===== src/rtl/sdr_send.sv =====
// Purpose: builds the fixed Metis reply for the port-1024 parser and streams it byte-serially to the UDP transmitter.
// Latency: ACK and udp_tx_request 1 cycle after a request is sampled; first byte 1 cycle after the udp_tx_enable grant.
// Backpressure: none while streaming; waits in REQUEST for a grant, bounded by TIMEOUT_CYCLES when SDR_SEND_TIMEOUT_EN is defined.
module sdr_send #(
    parameter int PAYLOAD_LEN    = 60,
    parameter int TIMEOUT_CYCLES = 2_000_000
) (
    input  logic        tx_clock,
    input  logic        reset,
    input  logic        discovery_reply,
    input  logic        erase_done,
    input  logic        send_more,
    input  logic        running,
    input  logic [47:0] local_mac,
    input  logic [7:0]  code_version,
    input  logic [7:0]  board_type,
    input  logic        udp_tx_enable,
    output logic        discovery_ACK,
    output logic        erase_ACK,
    output logic        send_more_ACK,
    output logic        sending_sync,
    output logic        udp_tx_request,
    output logic [15:0] udp_tx_length,
    output logic [7:0]  udp_tx_data,
    output logic        udp_tx_valid,
    output logic        tx_timeout
);

    localparam int CW = $clog2(PAYLOAD_LEN) + 1;
    localparam logic [CW-1:0] LAST_BYTE = CW'(PAYLOAD_LEN - 1);

    typedef enum logic [1:0] {S_IDLE, S_REQUEST, S_SEND, S_DONE} state_t;
    typedef enum logic [1:0] {K_DISCOVERY, K_ERASE, K_MORE} kind_t;

    // Everything the reply depends on, frozen at capture time.
    typedef struct packed {
        kind_t       kind;
        logic        running;
        logic [47:0] mac;
        logic [7:0]  version;
        logic [7:0]  board;
    } meta_t;

    state_t        state, state_nxt;
    logic [CW-1:0] byte_cnt;
    meta_t         meta_q;
    logic          arm_disc, arm_erase, arm_more;
    logic          cap_disc, cap_erase, cap_more, cap_any;
    logic          timeout_hit;

    // Priority capture of armed requests, only while idle.
    always_comb begin
        cap_disc  = 1'b0;
        cap_erase = 1'b0;
        cap_more  = 1'b0;
        if (state == S_IDLE) begin
            if (discovery_reply && arm_disc) begin
                cap_disc = 1'b1;
            end else if (erase_done && arm_erase) begin
                cap_erase = 1'b1;
            end else if (send_more && arm_more) begin
                cap_more = 1'b1;
            end
        end
    end

    assign cap_any = cap_disc | cap_erase | cap_more;

    // Next-state decode; a grant wins over a timeout landing on the same cycle.
    always_comb begin
        state_nxt = state;
        case (state)
            S_IDLE:    if (cap_any) state_nxt = S_REQUEST;
            S_REQUEST: begin
                if (udp_tx_enable) begin
                    state_nxt = S_SEND;
                end else if (timeout_hit) begin
                    state_nxt = S_IDLE;
                end
            end
            S_SEND:    if (byte_cnt == LAST_BYTE) state_nxt = S_DONE;
            S_DONE:    state_nxt = S_IDLE;
            default:   state_nxt = S_IDLE;
        endcase
    end

    // State register.
    always_ff @(posedge tx_clock) begin
        if (reset) begin
            state <= S_IDLE;
        end else begin
            state <= state_nxt;
        end
    end

    // Byte index: cleared while waiting for a grant, stops at the last byte.
    always_ff @(posedge tx_clock) begin
        if (reset || state == S_REQUEST) begin
            byte_cnt <= '0;
        end else if (state == S_SEND && byte_cnt != LAST_BYTE) begin
            byte_cnt <= byte_cnt + CW'(1);
        end
    end

    // Arm flags: cleared by a capture, re-armed whenever the request is seen low.
    always_ff @(posedge tx_clock) begin
        if (reset) begin
            arm_disc  <= 1'b1;
            arm_erase <= 1'b1;
            arm_more  <= 1'b1;
        end else begin
            arm_disc  <= !discovery_reply || (arm_disc  && !cap_disc);
            arm_erase <= !erase_done      || (arm_erase && !cap_erase);
            arm_more  <= !send_more       || (arm_more  && !cap_more);
        end
    end

    // One-cycle acknowledge of whichever request was captured.
    always_ff @(posedge tx_clock) begin
        if (reset) begin
            discovery_ACK <= 1'b0;
            erase_ACK     <= 1'b0;
            send_more_ACK <= 1'b0;
        end else begin
            discovery_ACK <= cap_disc;
            erase_ACK     <= cap_erase;
            send_more_ACK <= cap_more;
        end
    end

    // Snapshot of reply kind and board identity at capture.
    always_ff @(posedge tx_clock) begin
        if (reset) begin
            meta_q <= '0;
        end else if (cap_any) begin
            meta_q.kind    <= cap_disc ? K_DISCOVERY : (cap_erase ? K_ERASE : K_MORE);
            meta_q.running <= running;
            meta_q.mac     <= local_mac;
            meta_q.version <= code_version;
            meta_q.board   <= board_type;
        end
    end

`ifdef SDR_SEND_TIMEOUT_EN
    localparam int TW = $clog2(TIMEOUT_CYCLES + 1);
    localparam logic [TW-1:0] TO_LAST = TW'(TIMEOUT_CYCLES - 1);

    logic [TW-1:0] to_cnt;

    // Counts cycles spent waiting for a grant; restarts on every new request.
    always_ff @(posedge tx_clock) begin
        if (reset || state != S_REQUEST) begin
            to_cnt <= '0;
        end else if (to_cnt != TO_LAST) begin
            to_cnt <= to_cnt + TW'(1);
        end
    end

    assign timeout_hit = (state == S_REQUEST) && (to_cnt == TO_LAST) && !udp_tx_enable;

    // Flags an abandoned request for one cycle.
    always_ff @(posedge tx_clock) begin
        if (reset) begin
            tx_timeout <= 1'b0;
        end else begin
            tx_timeout <= timeout_hit;
        end
    end
`else
    logic unused_timeout;
    assign unused_timeout = (TIMEOUT_CYCLES == 0);
    assign timeout_hit    = 1'b0;
    assign tx_timeout     = 1'b0;
`endif

    assign udp_tx_valid   = (state == S_SEND);
    assign udp_tx_request = (state == S_REQUEST);
    assign sending_sync   = (state == S_REQUEST) || (state == S_SEND);
    assign udp_tx_length  = udp_tx_request ? 16'(PAYLOAD_LEN) : 16'd0;

    // Payload byte map; everything past the board-type byte is zero padding.
    always_comb begin
        udp_tx_data = 8'h00;
        if (state == S_SEND) begin
            case (int'(byte_cnt))
                0:  udp_tx_data = 8'hEF;
                1:  udp_tx_data = 8'hFE;
                2: begin
                    case (meta_q.kind)
                        K_DISCOVERY: udp_tx_data = meta_q.running ? 8'h03 : 8'h02;
                        K_ERASE:     udp_tx_data = 8'h03;
                        default:     udp_tx_data = 8'h04;
                    endcase
                end
                3:  udp_tx_data = meta_q.mac[47:40];
                4:  udp_tx_data = meta_q.mac[39:32];
                5:  udp_tx_data = meta_q.mac[31:24];
                6:  udp_tx_data = meta_q.mac[23:16];
                7:  udp_tx_data = meta_q.mac[15:8];
                8:  udp_tx_data = meta_q.mac[7:0];
                9:  udp_tx_data = (meta_q.kind == K_DISCOVERY) ? meta_q.version : 8'h00;
                10: udp_tx_data = (meta_q.kind == K_DISCOVERY) ? meta_q.board : 8'h00;
                default: udp_tx_data = 8'h00;
            endcase
        end
    end

endmodule


===== config.mk =====
export PLATFORM = asap7
export DESIGN_NAME = sdr_send
export DESIGN_NICKNAME = d
export VERILOG_FILES = /design/src/rtl/sdr_send.sv
export SDC_FILE = /design/constraint.sdc
export NUM_CORES = 1
export LEC_CHECK = 0
export ABC_CLOCK_PERIOD_IN_PS = 310
export BUFFER_PORTS_ARGS = -buffer_cell BUFx3_ASAP7_75t_R
export CAP_MARGIN = 20
export CORE_ASPECT_RATIO = 0.5
export CORE_UTILIZATION = 55
export CORNER = TC
export DETAILED_ROUTE_END_ITERATION = 10
export GPL_ROUTABILITY_DRIVEN = 0
export GPL_TIMING_DRIVEN = 0
export PLACE_DENSITY_LB_ADDON = 0.3
export SLEW_MARGIN = 20
export SYNTH_ARGS = -nofsm -noshare
export SYNTH_HDL_FRONTEND = slang
export SYNTH_SLANG_ARGS = --single-unit

===== constraint.sdc =====
# times in ps, capacitances in fF
create_clock -name tx_clock -period 310 [get_ports tx_clock]
set_input_delay 46.5 -clock tx_clock [delete_from_list [all_inputs] [get_ports tx_clock]]
set_output_delay 46.5 -clock tx_clock [all_outputs]
set_load 3 [all_outputs]

### Word level (Yosys, flattened, before mapping)

Cells that the tools add are included.

* register bits after elaboration: 82
* input bits: 71
* output and inout port bits: 31
* word-level logic and storage cells: 79

* add/sub/neg operators: 1
* equal/unequal tests: 19
* muxes and demuxes: 22
* bitwise logic cells: 2
* reductions and logical operators: 22

Operator list (number)
* $pmux W8 S11: 1
* $eq A7 B3 Y1 const B: 4
* $mux W8: 3
* $eq A7 B4 Y1 const B: 3
* $eq A7 B2 Y1 const B: 2
* $mux W1: 10
* $mux W2: 5
* $pmux W2 S4: 1
* $add A7 B1 Y7 const B: 1
* $eq A7 B1 Y1 const B: 1
* $eq A7 B6 Y1 const B: 1
* $logic_and A1 B1 Y1: 7
* $logic_not A7 Y1: 1
* $ne A7 B6 Y1 const B: 1
* $logic_not A1 Y1: 6
* $mux W6: 1
* $pmux W3 S2: 1
* $logic_or A1 B1 Y1: 5
* $eq A2 B1 Y1 const B: 2
* $eq A2 B2 Y1 const B: 2
* $logic_not A2 Y1: 2
* $ne A2 B2 Y1 const B: 2
* $reduce_and A3 Y1: 1
* $ne A2 B1 Y1 const B: 1
* $or A1 B1 Y1: 2

### Depth between registers and ports, before layout

Gate-level depths: netlist of the first run.

* depth in word-level cells: 8
* mapped depth: 7
* depth with buffers taken out: 6

### Least setup slack after synthesis of the first run

Ideal clock, no wire load.

* path type: reg-to-output
* from: reg byte_cnt[4]
* to: out udp_tx_data[3]
* arrival: 251.0 ps
* required time: 263.5 ps
* path slack: 12.5 ps
* stages on the path, launching flop included: 8
* buffers on the path: 2
* path through: DFFHQNx1 -> BUFx3 -> NAND3x1 -> OR3x1 -> BUFx3 -> OR3x1 -> OA211x2 -> AOI21x1

* longest elaborated chain between the ends: 3
* elaborated cells between the ends (all ways): 13
* those cells by class: eq/ne: 10; mux: 2; reduce/logical: 1

RTL lines
* from (decl): line 45 `logic [CW-1:0] byte_cnt;`
* from (signal assigned): line 101 `byte_cnt <= byte_cnt + CW'(1);`
* $eq A7 B4 Y1, or another cell as far along: line 185 `case (int'(byte_cnt))`
* $pmux W8 S11 *: line 185
* $mux W8 *: line 184 `if (state == S_SEND) begin`
* to (decl): line 24 `output logic [7:0] udp_tx_data,`

Every way passes the cells marked *; elsewhere a longest branch is shown, timed or not.

### Final worst setup path of the first run

* from: reg byte_cnt[6]
* to: out udp_tx_data[0]

The elaborated chain is that of the path after synthesis.

==> results of run 1 <==
area by class of cell:
class | instances | area (µm²) | area share, %
Inverter | 26 | 1.18 | 1.62
Tie cell | 13 | 0.569 | 0.778
Buffer | 49 | 4.37 | 5.98
Clock buffer | 12 | 2.23 | 3.05
Multi-Input combinational cell | 273 | 29.5 | 40.3
Tap cell | 52 | 1.52 | 2.07
Sequential cell | 82 | 23.9 | 32.7
Clock inverter | 3 | 0.262 | 0.359
Timing Repair Buffer | 106 | 9.56 | 13.1
report_power, final:
| part | total [mW] | internal (mW) | switching (mW) |
|---|---|---|---|
| logic | 0.202 | 0.105 | 0.0967 |
| clock network | 0.267 | 0.153 | 0.114 |
| registers | 0.399 | 0.369 | 0.0299 |
| total | 0.868 | 0.627 | 0.241 |
worst register-to-register path: cells and delay by family, from the launching register on:
kind	cells	stage delay [ps]
buffers and inverters	3	100
and+or+nand+nor	2	36
AOI/OAI and AO/OA	2	91
DFF	1	61
cells in the mapped netlist, types with 2 or more instances:
master    count  area [µm²]
DFFHQNx1     82        23.9
OA211x2      77        8.98
NAND2x1      74        6.47
BUFx2        36        2.62
INVx1        26        1.14
OR3x1        16        1.40
AO21x1       14        1.22
OA22x2       14        2.04
BUFx3        11       0.962
AND2x2       10       0.875
AOI21x1       9        1.05
OR2x2         9       0.787
AND3x1        6       0.525
NOR2x1        6       0.525
OA21x2        6       0.612
OR4x1         5       0.510
OR5x1         5       0.583
OA222x2       4       0.700
AND4x1        3       0.306
BUFx6f        2       0.292
OA33x2        2       0.292
XNOR2x2       2       0.321
worst max path at each step:
| stage | startpoint | to | depth (start not counted) |
|---|---|---|---|
| after floorplan | byte_cnt[4]$_SDFFE_PP0P_ | udp_tx_data[3] | 7 |
| after global placement | byte_cnt[3]$_SDFFE_PP0P_ | udp_tx_data[6] | 8 |
| after detailed placement | byte_cnt[3]$_SDFFE_PP0P_ | udp_tx_data[6] | 8 |
| after CTS | byte_cnt[5]$_SDFFE_PP0P_ | udp_tx_data[6] | 8 |
| after global routing | byte_cnt[6]$_SDFFE_PP0P_ | udp_tx_data[0] | 8 |
| final | byte_cnt[6]$_SDFFE_PP0P_ | udp_tx_data[0] | 8 |
registers in the layout, indices dropped and copies added (netlist names):
register       cells
meta_q            67
byte_cnt           7
arm_erase          1
send_more_ACK      1
discovery_ACK      1
state              2
erase_ACK          1
arm_more           1
arm_disc           1
metal layers:
layer	wire (µm)	global-route usage [%]
M3	561	18.1
M6	0	0
M2	518	27.1
M4	242	6.29
M7	0	0
M5	65	4.11
logic make-up after synthesis:
family	Yosys count	synth area share [%]
other	1	0.0756
xor gates and xnor gates	3	0.857
AOI/OAI and AO/OA	132	27.4
buffers and inverters	75	8.67
DFF	82	41.3
and+or+nand+nor	138	21.7
metrics by stage:
step           power, mW  hold slack [ps]  utilization, %  TNS [ps]
5_1_grt            0.888             2.12            72.0      -617
4_1_cts            0.866            0.534            71.8      -506
6_report           0.868             5.64            72.0      -552
3_3_place_gp       0.607             68.2            66.5      -140
3_5_place_dp       0.608             70.4            66.5      -144
2_1_floorplan      0.556             43.8               -         0
what timing repair did:
item / 4_1_cts / 5_1_grt
setup buffers: 13 / 1
gates cloned: 1 / 0
endpoints found under the hold margin: 2 / 1
pin swaps: 19 / 0
hold buffers: 2 / 1
resized for setup: 27 / 0
endpoints found under the setup margin: 9 / 8
==> metrics, run 1 <==
drt drc 0; worst reg2reg path endpoint meta_q[28]$_SDFFE_PP0P_; Gate Count Post-Synth 431; root buffer cell BUFx4; GR Overflow Total 0; worst skew pair latency 66 ps; Setup crit end kind primary output; Clock Skews 4.96 ps; Peak VDD IR 0.00451 V; CP most frequent cell BUFx6f; Slowest Stage Delay on Critical Path 66 ps; fin nets 631; Final Instance Area 73.1 µm²; RSZ-0062 raised after global routing true; starting DRC count in detailed routing 126; Final Hold Viols 0; Critical R2R Launch arm_disc$_SDFF_PP1_; ys async rst share 0%; TritonCTS clock tree built; yosys warns 1; critical-path cell list BUFx6f -> NAND2x2 -> OR5x1 -> BUFx6f -> OA33x2 -> AND3x1 -> AOI21x1 -> BUFx3; syn_area_per_cell 0.134 µm²; DP Area 67.6 µm²; # diodes 0; HP Class in -> reg; first-pass GRT wire length 2100 µm; Starting Density 56.9%; post-layout min period 383 ps; Max transition margin 78.7%; Max FO, Critical Path 6; most common cell after layout, fill and taps aside BUFx3; die footprint 153 µm²; area delta synth->final 26.4%; cell family with most CP delay simple AND/OR/NAND/NOR gates; # placed instances 583; detailed-route via count 4712; CP required 264 ps; Final Non-Filler Cells 616; Worst-Margin Slew 68.3 ps; vias per cell 7.65; fmax 2610 MHz; routed wire length per instance 2.25 µm; Clock Tree Buf Depth 2; Die Ht 9.25 µm; Hold Path End arm_more$_SDFF_PP1_; crit path buf inv count 3; TritonCTS buffer count 9; Critical Path AT 336 ps; Startpoint Class flip-flop; clk sink count 82; CP max stage cell DFFHQNx1; Seq/Total Area, Yosys 41.3%; status finished with violations; failing checks setup timing; Synth Cell Area 57.9 µm²; P_leak 73.1 nW; share of cells above drive strength 1 54.4%; Filler cells 512; Routed WL 1390 µm; First-pass DRT Iterations 4; die width 16.5 µm; final setup fails 8; vias in the first global route 4258; H-tree Lvls 3; power density cells 11900 nW/µm²; Reg2Reg Setup Slack 17 ps; pin count of the biggest net entering global routing 15; fin. max-slew vios 0; row cnt 26; number of synthesized register bits 82; Synth Flop Type DFFHQNx1; DPL Wire Length 1020 µm; Yosys cell types 34; Final WS setup -73.0 ps; Worst Hold Launch send_more; period utilization 124%; core area 102 µm²; Max Cap Violations 0; commonest cells after routing, fill and taps aside 101 x BUFx3, 82 x DFFHQNx1, 77 x OA211x2; Boundary Pins 102; critical path type reg -> out; input/output buffers 88; clock-pin slew on the worst setup and hold paths 27 ps; gr usage total 11.2%; Place WS -27.2 ps; Routed Antenna Nets 0; worst hold stages 3; Reg2Reg Depth 7
Note: power is estimated with default switching activity, not from simulation.
==> run 2: changes to the inputs <==
- SKIP_CTS_REPAIR_TIMING: default -> 1
- SKIP_LAST_GASP: default -> 1
==> run 2 against run 1 <==
- the flow still finishes with violations (setup timing)
- combinational power hardly changed
- die area stayed put
- power about the same
- first-iteration DRC count shrank 10%
- sequential power barely moved
- maximum frequency fell by 0.97%
- hold slack better by 0.88 ps
- via count fell by 0.40%
- clock power barely moved
- clock skew hardly changed
==> metrics, run 2 (synthesis gave the netlist of run 1 again) <==
M4 Routed Length 229 µm (was 242 µm); share of cells above drive strength 1 54.5% (was 54.4%); row cnt 26 (unchanged); worst hold stages 3 (unchanged); fin. max-slew vios 0 (unchanged); Worst Hold Launch send_more (unchanged); die width 16.5 µm (unchanged); Final Non-Filler Cells 617 (was 616); starting DRC count in detailed routing 113 (was 126); detailed-route via count 4693 (was 4712); Slowest Stage Delay on Critical Path 68 ps (was 66 ps); TritonCTS clock tree built (unchanged); Clock Tree Buf Depth 2 (unchanged); clk sink count 82 (unchanged); crit path buf inv count 2 (was 3); First-pass DRT Iterations 4 (unchanged); Startpoint Class flip-flop (unchanged); GR Overflow Total 0 (unchanged); RSZ-0062 raised after global routing true (unchanged); clock-pin slew on the worst setup and hold paths 27 ps (about the same); Boundary Pins 102 (unchanged); post-layout min period 387 ps (was 383 ps); Critical Path AT 340 ps (was 336 ps); first-pass GRT wire length 2020 µm (was 2100 µm); critical path type reg -> out (unchanged); Filler cells 509 (was 512); critical-path cell list BUFx6f -> NAND2x2 -> OR4x1 -> OA22x2 -> OA211x2 -> AOI21x1 -> BUFx3 (was BUFx6f -> NAND2x2 -> OR5x1 -> BUFx6f -> OA33x2 -> AND3x1 -> AOI21x1 -> BUFx3); Max transition margin 79.0% (was 78.7%); P_leak 72.3 nW (was 73.1 nW); Clock Skews 4.99 ps (was 4.96 ps); Largest register FFs 67 (unchanged); core area 102 µm² (unchanged); Crit path depth 7 (was 8); Util after Layout 71.7% (was 72.0%); Setup crit end kind primary output (unchanged); Peak VDD IR 0.00465 V (was 0.00451 V); fmax 2590 MHz (was 2610 MHz); H-tree Lvls 3 (unchanged); # diodes 0 (unchanged); commonest cells after routing, fill and taps aside 106 x BUFx3, 82 x DFFHQNx1, 77 x OA211x2 (was 101 x BUFx3, 82 x DFFHQNx1, 77 x OA211x2); pin count of the biggest net entering global routing 15 (unchanged); register name with the most flops meta_q (unchanged); status finished with violations (unchanged); Top Metal Used M5; Starting Density 56.9% (unchanged); Final Hold Viols 0 (unchanged); final setup fails 8 (unchanged); HP Class in -> reg (unchanged); drt drc 0 (unchanged); top flop regs meta_q (67), byte_cnt (7), state (2) (unchanged); Worst-Margin Slew 67.1 ps (was 68.3 ps); CP max stage cell DFFHQNx1 (unchanged); setup TNS -570 ps (was -552 ps); gr usage total 10.6% (was 11.2%); Routed WL 1380 µm (was 1390 µm); Routed Antenna Nets 0 (unchanged); CP required 264 ps (about the same); worst skew pair latency 66 ps (about the same); WL M2 519 µm (was 518 µm); Max FO, Critical Path 6 (unchanged); DR WL M3 562 µm (was 561 µm); # placed instances 583 (unchanged); Reg2Reg Depth 7 (unchanged); Max Cap Violations 0 (unchanged); power density cells 11900 nW/µm² (about the same); routed wire length per instance 2.23 µm (was 2.25 µm); Final WS setup -76.8 ps (was -73.0 ps); Worst setup startpoint byte_cnt[1]$_SDFFE_PP0P_ (was byte_cnt[6]$_SDFFE_PP0P_); root buffer cell BUFx4 (unchanged); input/output buffers 88 (unchanged); area delta synth->final 26.0% (was 26.4%); fin nets 632 (was 631); die footprint 153 µm² (unchanged); cell family with most CP delay compound AO/OA/AOI/OAI gates (was simple AND/OR/NAND/NOR gates); failing checks setup timing (unchanged); Critical R2R Launch arm_disc$_SDFF_PP1_ (unchanged); DPL Wire Length 1020 µm (unchanged); Die Ht 9.25 µm (unchanged); vias per cell 7.61 (was 7.65); TritonCTS buffer count 9 (unchanged); most common cell after layout, fill and taps aside BUFx3 (unchanged); vias in the first global route 4188 (was 4258); period utilization 125% (was 124%)
## run 2: cell types whose count changed in the layout (fill, tap and decap cells not counted)
cell	delta
INVx2	+1
BUFx3	+5
AND2x4	-1
AND2x2	+1
BUFx6f	-4
INVx3	-1
## run 2: layout make-up
cell class | count | area [µm²] | share of cell area [%]
tap | 52 | 1.52 | 2.08
multi-input combinational | 273 | 29.4 | 40.4
inverter | 26 | 1.17 | 1.60
timing repair buffer | 107 | 9.42 | 12.9
buffer | 49 | 4.37 | 6.00
clock buffer | 12 | 2.23 | 3.06
clock inverter | 3 | 0.262 | 0.360
sequential | 82 | 23.9 | 32.8
tie | 13 | 0.569 | 0.780
## run 2: stage by stage
| step | total power [mW] | setup slack [ps] | hold WS (ps) | cell area [µm²] |
|---|---|---|---|---|
| finish | 0.869 | -76.8 | 6.52 | 72.9 |
| global route | 0.887 | -86.2 | 2.82 | 72.9 |
| CTS | 0.864 | -101 | -3.49 | 70.1 |
| detailed placement | 0.608 | -27.2 | 70.4 | 67.6 |
| global placement | 0.607 | -27.4 | 68.2 | 67.6 |
| floorplan | 0.556 | 12.5 | 43.8 | 58.4 |
## run 2: path summary, 6_finish.rpt
path / end / slack, ps
setup reg to reg: meta_q[28]$_SDFFE_PP0P_ / 17
hold / removal: arm_more$_SDFF_PP1_ / 7
setup / recovery: udp_tx_data[6] / -77
hold reg to reg: discovery_ACK$_SDFF_PP0_ / 72
## run 2: tightest hold or removal path: stages
cell	delay, ps
BUFx3	15
NAND2x1	9
AO21x1	18
## run 2: power by group
part           switching, mW  leakage, nW  internal [mW]  total (mW)
combinational         0.0967         50.2          0.105       0.202
clock                  0.115         3.53          0.153       0.268
sequential            0.0299         18.5          0.369       0.399
total                  0.241         72.3          0.627       0.869
## run 2: metal layers
layer / track usage [%] / vias up
M7: 0 / -
M6: 0 / 0
M5: 3.79 / 0
M4: 5.33 / 74
M3: 17.3 / 435
M2: 26.3 / 2413
M1: - / 1771
==> run 3: changes to the inputs <==
- ABC_AREA: default -> 1
- SKIP_LAST_GASP: 1 -> default
==> run 3 against run 2 <==
- the run still ends with setup timing unresolved
- hold slack worse by 5.3 ps
- cell count rose by 32%
- utilization shrank 2.1 points
- clock power grew 3%
- die area is 26% higher
- first-iteration DRC count down 20%
- global-route usage fell by 0.84 points
- critical path depth increased by 2
- clock-buffer cell count increased by 4
- synthesized cell count rose by 41%
- via count up 15%
- non-clock buffer count increased by 18
- critical endpoint is now udp_tx_data[5]
- largest cell class unchanged
- largest power group unchanged
==> metrics, run 3 <==
clk sink count 82 (unchanged); Int Power 0.641 mW (was 0.627 mW); die width 18.7 µm (was 16.5 µm); Psw 0.281 mW (was 0.241 mW); Largest register FFs 67 (unchanged); Max transition margin 73.1% (was 79.0%); number of synthesized register bits 82 (unchanged); ys async rst share 0% (unchanged); fin. max-slew vios 0 (unchanged); critical path type reg -> out (unchanged); top-area cell type share of the netlist area 31.3% (was 41.3%); P_leak 85.6 nW (was 72.3 nW); worst hold stages 3 (unchanged); fin nets 822 (was 632); # placed instances 765 (was 583); yosys warns 1 (unchanged); Peak VDD IR 0.00405 V (was 0.00465 V); DPL Wire Length 1180 µm (was 1020 µm); status finished with violations (unchanged); worst reg2reg path endpoint meta_q[1]$_SDFFE_PP0P_ (was meta_q[28]$_SDFFE_PP0P_); xor and xnor area share after synthesis 0.630% (was 0.857%); Final Non-Filler Cells 816 (was 617); gr usage total 9.80% (was 10.6%); post-synthesis compound-gate area fraction 18.9% (was 27.4%); Reg2Reg Depth 9 (was 7); RSZ-0062 raised after global routing true (unchanged); syn_area_per_cell 0.126 µm² (was 0.134 µm²); First-pass DRT Iterations 4 (unchanged); Clock Tree Buf Depth 2 (unchanged); post-layout min period 376 ps (was 387 ps); simple-gate share of the synthesized area 37.2% (was 21.7%); Synth Flop Type DFFHQNx1 (unchanged); most common cell after layout, fill and taps aside BUFx3 (unchanged); largest family of logic cells by synthesized area simple AND/OR/NAND/NOR gates (was compound AO/OA/AOI/OAI gates); fmax 2660 MHz (was 2590 MHz); Adder-Cell Fraction of Synth Area 0% (unchanged); Worst setup startpoint byte_cnt[3]$_SDFFE_PP0P_ (was byte_cnt[1]$_SDFFE_PP0P_); top flop regs meta_q (67), byte_cnt (7), state (2) (unchanged); period utilization 121% (was 125%); Max Cap Violations 0 (unchanged); power density cells 9820 nW/µm² (was 11900 nW/µm²); row cnt 30 (was 26); final setup fails 8 (unchanged); Seq/Total Area, Yosys 31.3% (was 41.3%); vias in the first global route 5033 (was 4188); Place WS -35.5 ps (was -27.2 ps); share of cells above drive strength 1 33.5% (was 54.5%); area of the multi-input gates 44.8 µm² (was 29.4 µm²); # diodes 0 (unchanged); Critical R2R Launch state[0]$_SDFFE_PP0P_ (was arm_disc$_SDFF_PP1_); failing checks setup timing (unchanged); GR Overflow Total 0 (unchanged); starting DRC count in detailed routing 90 (was 113); root buffer cell BUFx4 (unchanged); input/output buffers 87 (was 88); worst skew pair latency 65 ps (was 66 ps); Synth Cell Area 76.3 µm² (was 57.9 µm²); TritonCTS buffer count 9 (unchanged); pin count of the biggest net entering global routing 14 (was 15); Worst Hold Launch code_version[0] (was send_more); clock-pin slew on the worst setup and hold paths 26 ps (was 27 ps); synth top area cells DFFHQNx1 31%, NAND2x1 13%, AOI21x1 9.3%, NAND3x1 6.9%, NOR2x1 6.3% (was DFFHQNx1 41%, OA211x2 16%, NAND2x1 11%, BUFx2 4.5%, OA22x2 3.5%); first-pass GRT wire length 2410 µm (was 2020 µm); routed wire length per instance 1.92 µm (was 2.23 µm); worst setup path end udp_tx_data[5] (was udp_tx_data[6]); Routed WL 1560 µm (was 1380 µm); Final WS setup -66.0 ps (was -76.8 ps); TritonCTS clock tree built (unchanged); register name with the most flops meta_q (unchanged); CP required 264 ps (about the same); Comb power frac 29.0% (was 23.2%); Switching Fraction 30.4% (was 27.8%); die footprint 193 µm² (was 153 µm²); Boundary Pins 102 (unchanged); Gate Count Post-Synth 606 (was 431); area leader, netlist DFFHQNx1 (unchanged); Reg2Reg Setup Slack 31 ps (was 17 ps); core area 135 µm² (was 102 µm²); Clock Skews 4.71 ps (was 4.99 ps); Final Hold Viols 0 (unchanged); Yosys cell types 31 (was 34); Die Ht 10.3 µm (was 9.25 µm); storage element area 24.0 µm² (was 23.9 µm²); Startpoint Class flip-flop (unchanged); Worst-Margin Slew 86.1 ps (was 67.1 ps); Post-synth top cells 111 x NAND2x1, 82 x DFFHQNx1, 74 x INVx1 (was 82 x DFFHQNx1, 77 x OA211x2, 74 x NAND2x1); Filler cells 707 (was 509); sequential group share of total power 41.0% (was 45.9%); Critical Path AT 329 ps (was 340 ps); area delta synth->final 23.0% (was 26.0%); Starting Density 56.7% (was 56.9%); Setup crit end kind primary output (unchanged); H-tree Lvls 3 (unchanged); most frequent cell after synthesis NAND2x1 (was DFFHQNx1); drt drc 0 (unchanged); commonest cells after routing, fill and taps aside 100 x BUFx3, 98 x NAND2x1, 79 x DFFHQNx1 (was 106 x BUFx3, 82 x DFFHQNx1, 77 x OA211x2); Max FO, Critical Path 5 (was 6); Routed Antenna Nets 0 (unchanged); detailed-route via count 5407 (was 4693); Clk network pwr share 30.0% (was 30.8%); HP Class in -> reg (unchanged); vias per cell 6.63 (was 7.61)
==> run 3: cell types whose count changed in the layout (fill, tap and decap cells not counted), sizes merged, moves of 14 or more <==
cell    delta
BUF       +22
NAND2     +38
NOR3      +18
OA211     -75
NOR2      +50
AOI21     +52
AND3      +27
NAND3     +32
INV       +49
OA22      -14
AOI211    +25
==> run 3: metal layers <==
layer,wire (µm),GRT usage [%]
M7,0,0
M6,0,0
M5,55,2.68
M4,169,3.85
M3,690,17.1
M2,648,24.5
==> run 3: how the worst min path moves through the flow <==
stage	to	slack, ps
after global routing	meta_q[48]$_SDFFE_PP0P_	0.06
after CTS	discovery_ACK$_SDFF_PP0_	-2
after floorplan	discovery_ACK$_SDFF_PP0_	50
after global placement	discovery_ACK$_SDFF_PP0_	69
after detailed placement	discovery_ACK$_SDFF_PP0_	70
final	meta_q[8]$_SDFFE_PP0P_	1
==> run 3: final cells by class <==
type | instances | area share, %
Tie cell | 13 | 0.606
Multi-Input combinational cell | 393 | 47.7
Clock buffer | 16 | 2.76
Buffer | 52 | 6.51
Timing Repair Buffer | 122 | 11.2
Sequential cell | 82 | 25.5
Tap cell | 60 | 1.86
Inverter | 78 | 3.82
==> run 3: metrics by stage <==
step / cell area (µm²) / hold WS, ps / total power [mW] / setup TNS (ps) / utilization, %
after floorplan: 76.9 / 50.1 / 0.596 / 0 / -
after global placement: 86.2 / 68.5 / 0.648 / -229 / 64.0
after detailed placement: 86.2 / 70.0 / 0.650 / -216 / 64.0
after CTS: 88.8 / -2.13 / 0.916 / -808 / 65.9
after global routing: 93.9 / 0.0600 / 0.946 / -576 / 69.7
final: 93.9 / 1.21 / 0.922 / -499 / 69.7
==> run 3: cell families (layout without fill, tap and decap cells) <==
group | after synthesis | in the layout
xor gates and xnor gates | 3 | 3
DFF | 82 | 82
other | 1 | 13
AOI/OAI and AO/OA | 111 | 111
buffers and inverters | 130 | 268
and+or+nand+nor | 279 | 279
==> run 3: power groups by stage <==
stage / Sequential [mW] / Clock, mW / Combinational (mW)
6_report: 0.378 / 0.276 / 0.267
5_1_grt: 0.380 / 0.286 / 0.280
3_5_place_dp: 0.391 / 0 / 0.259
4_1_cts: 0.378 / 0.278 / 0.260
3_3_place_gp: 0.391 / 0 / 0.258
2_1_floorplan: 0.387 / 0 / 0.208
==> run 3: worst max-delay path, stage by stage (launching register included) <==
cell      delay [ps]
DFFHQNx2          76
INVx2             30
NOR2x2            20
NAND2x1           21
NOR2x1            27
NAND2x1           23
NAND3x1           15
NOR2x1            15
AOI21x1           11
BUFx3             25
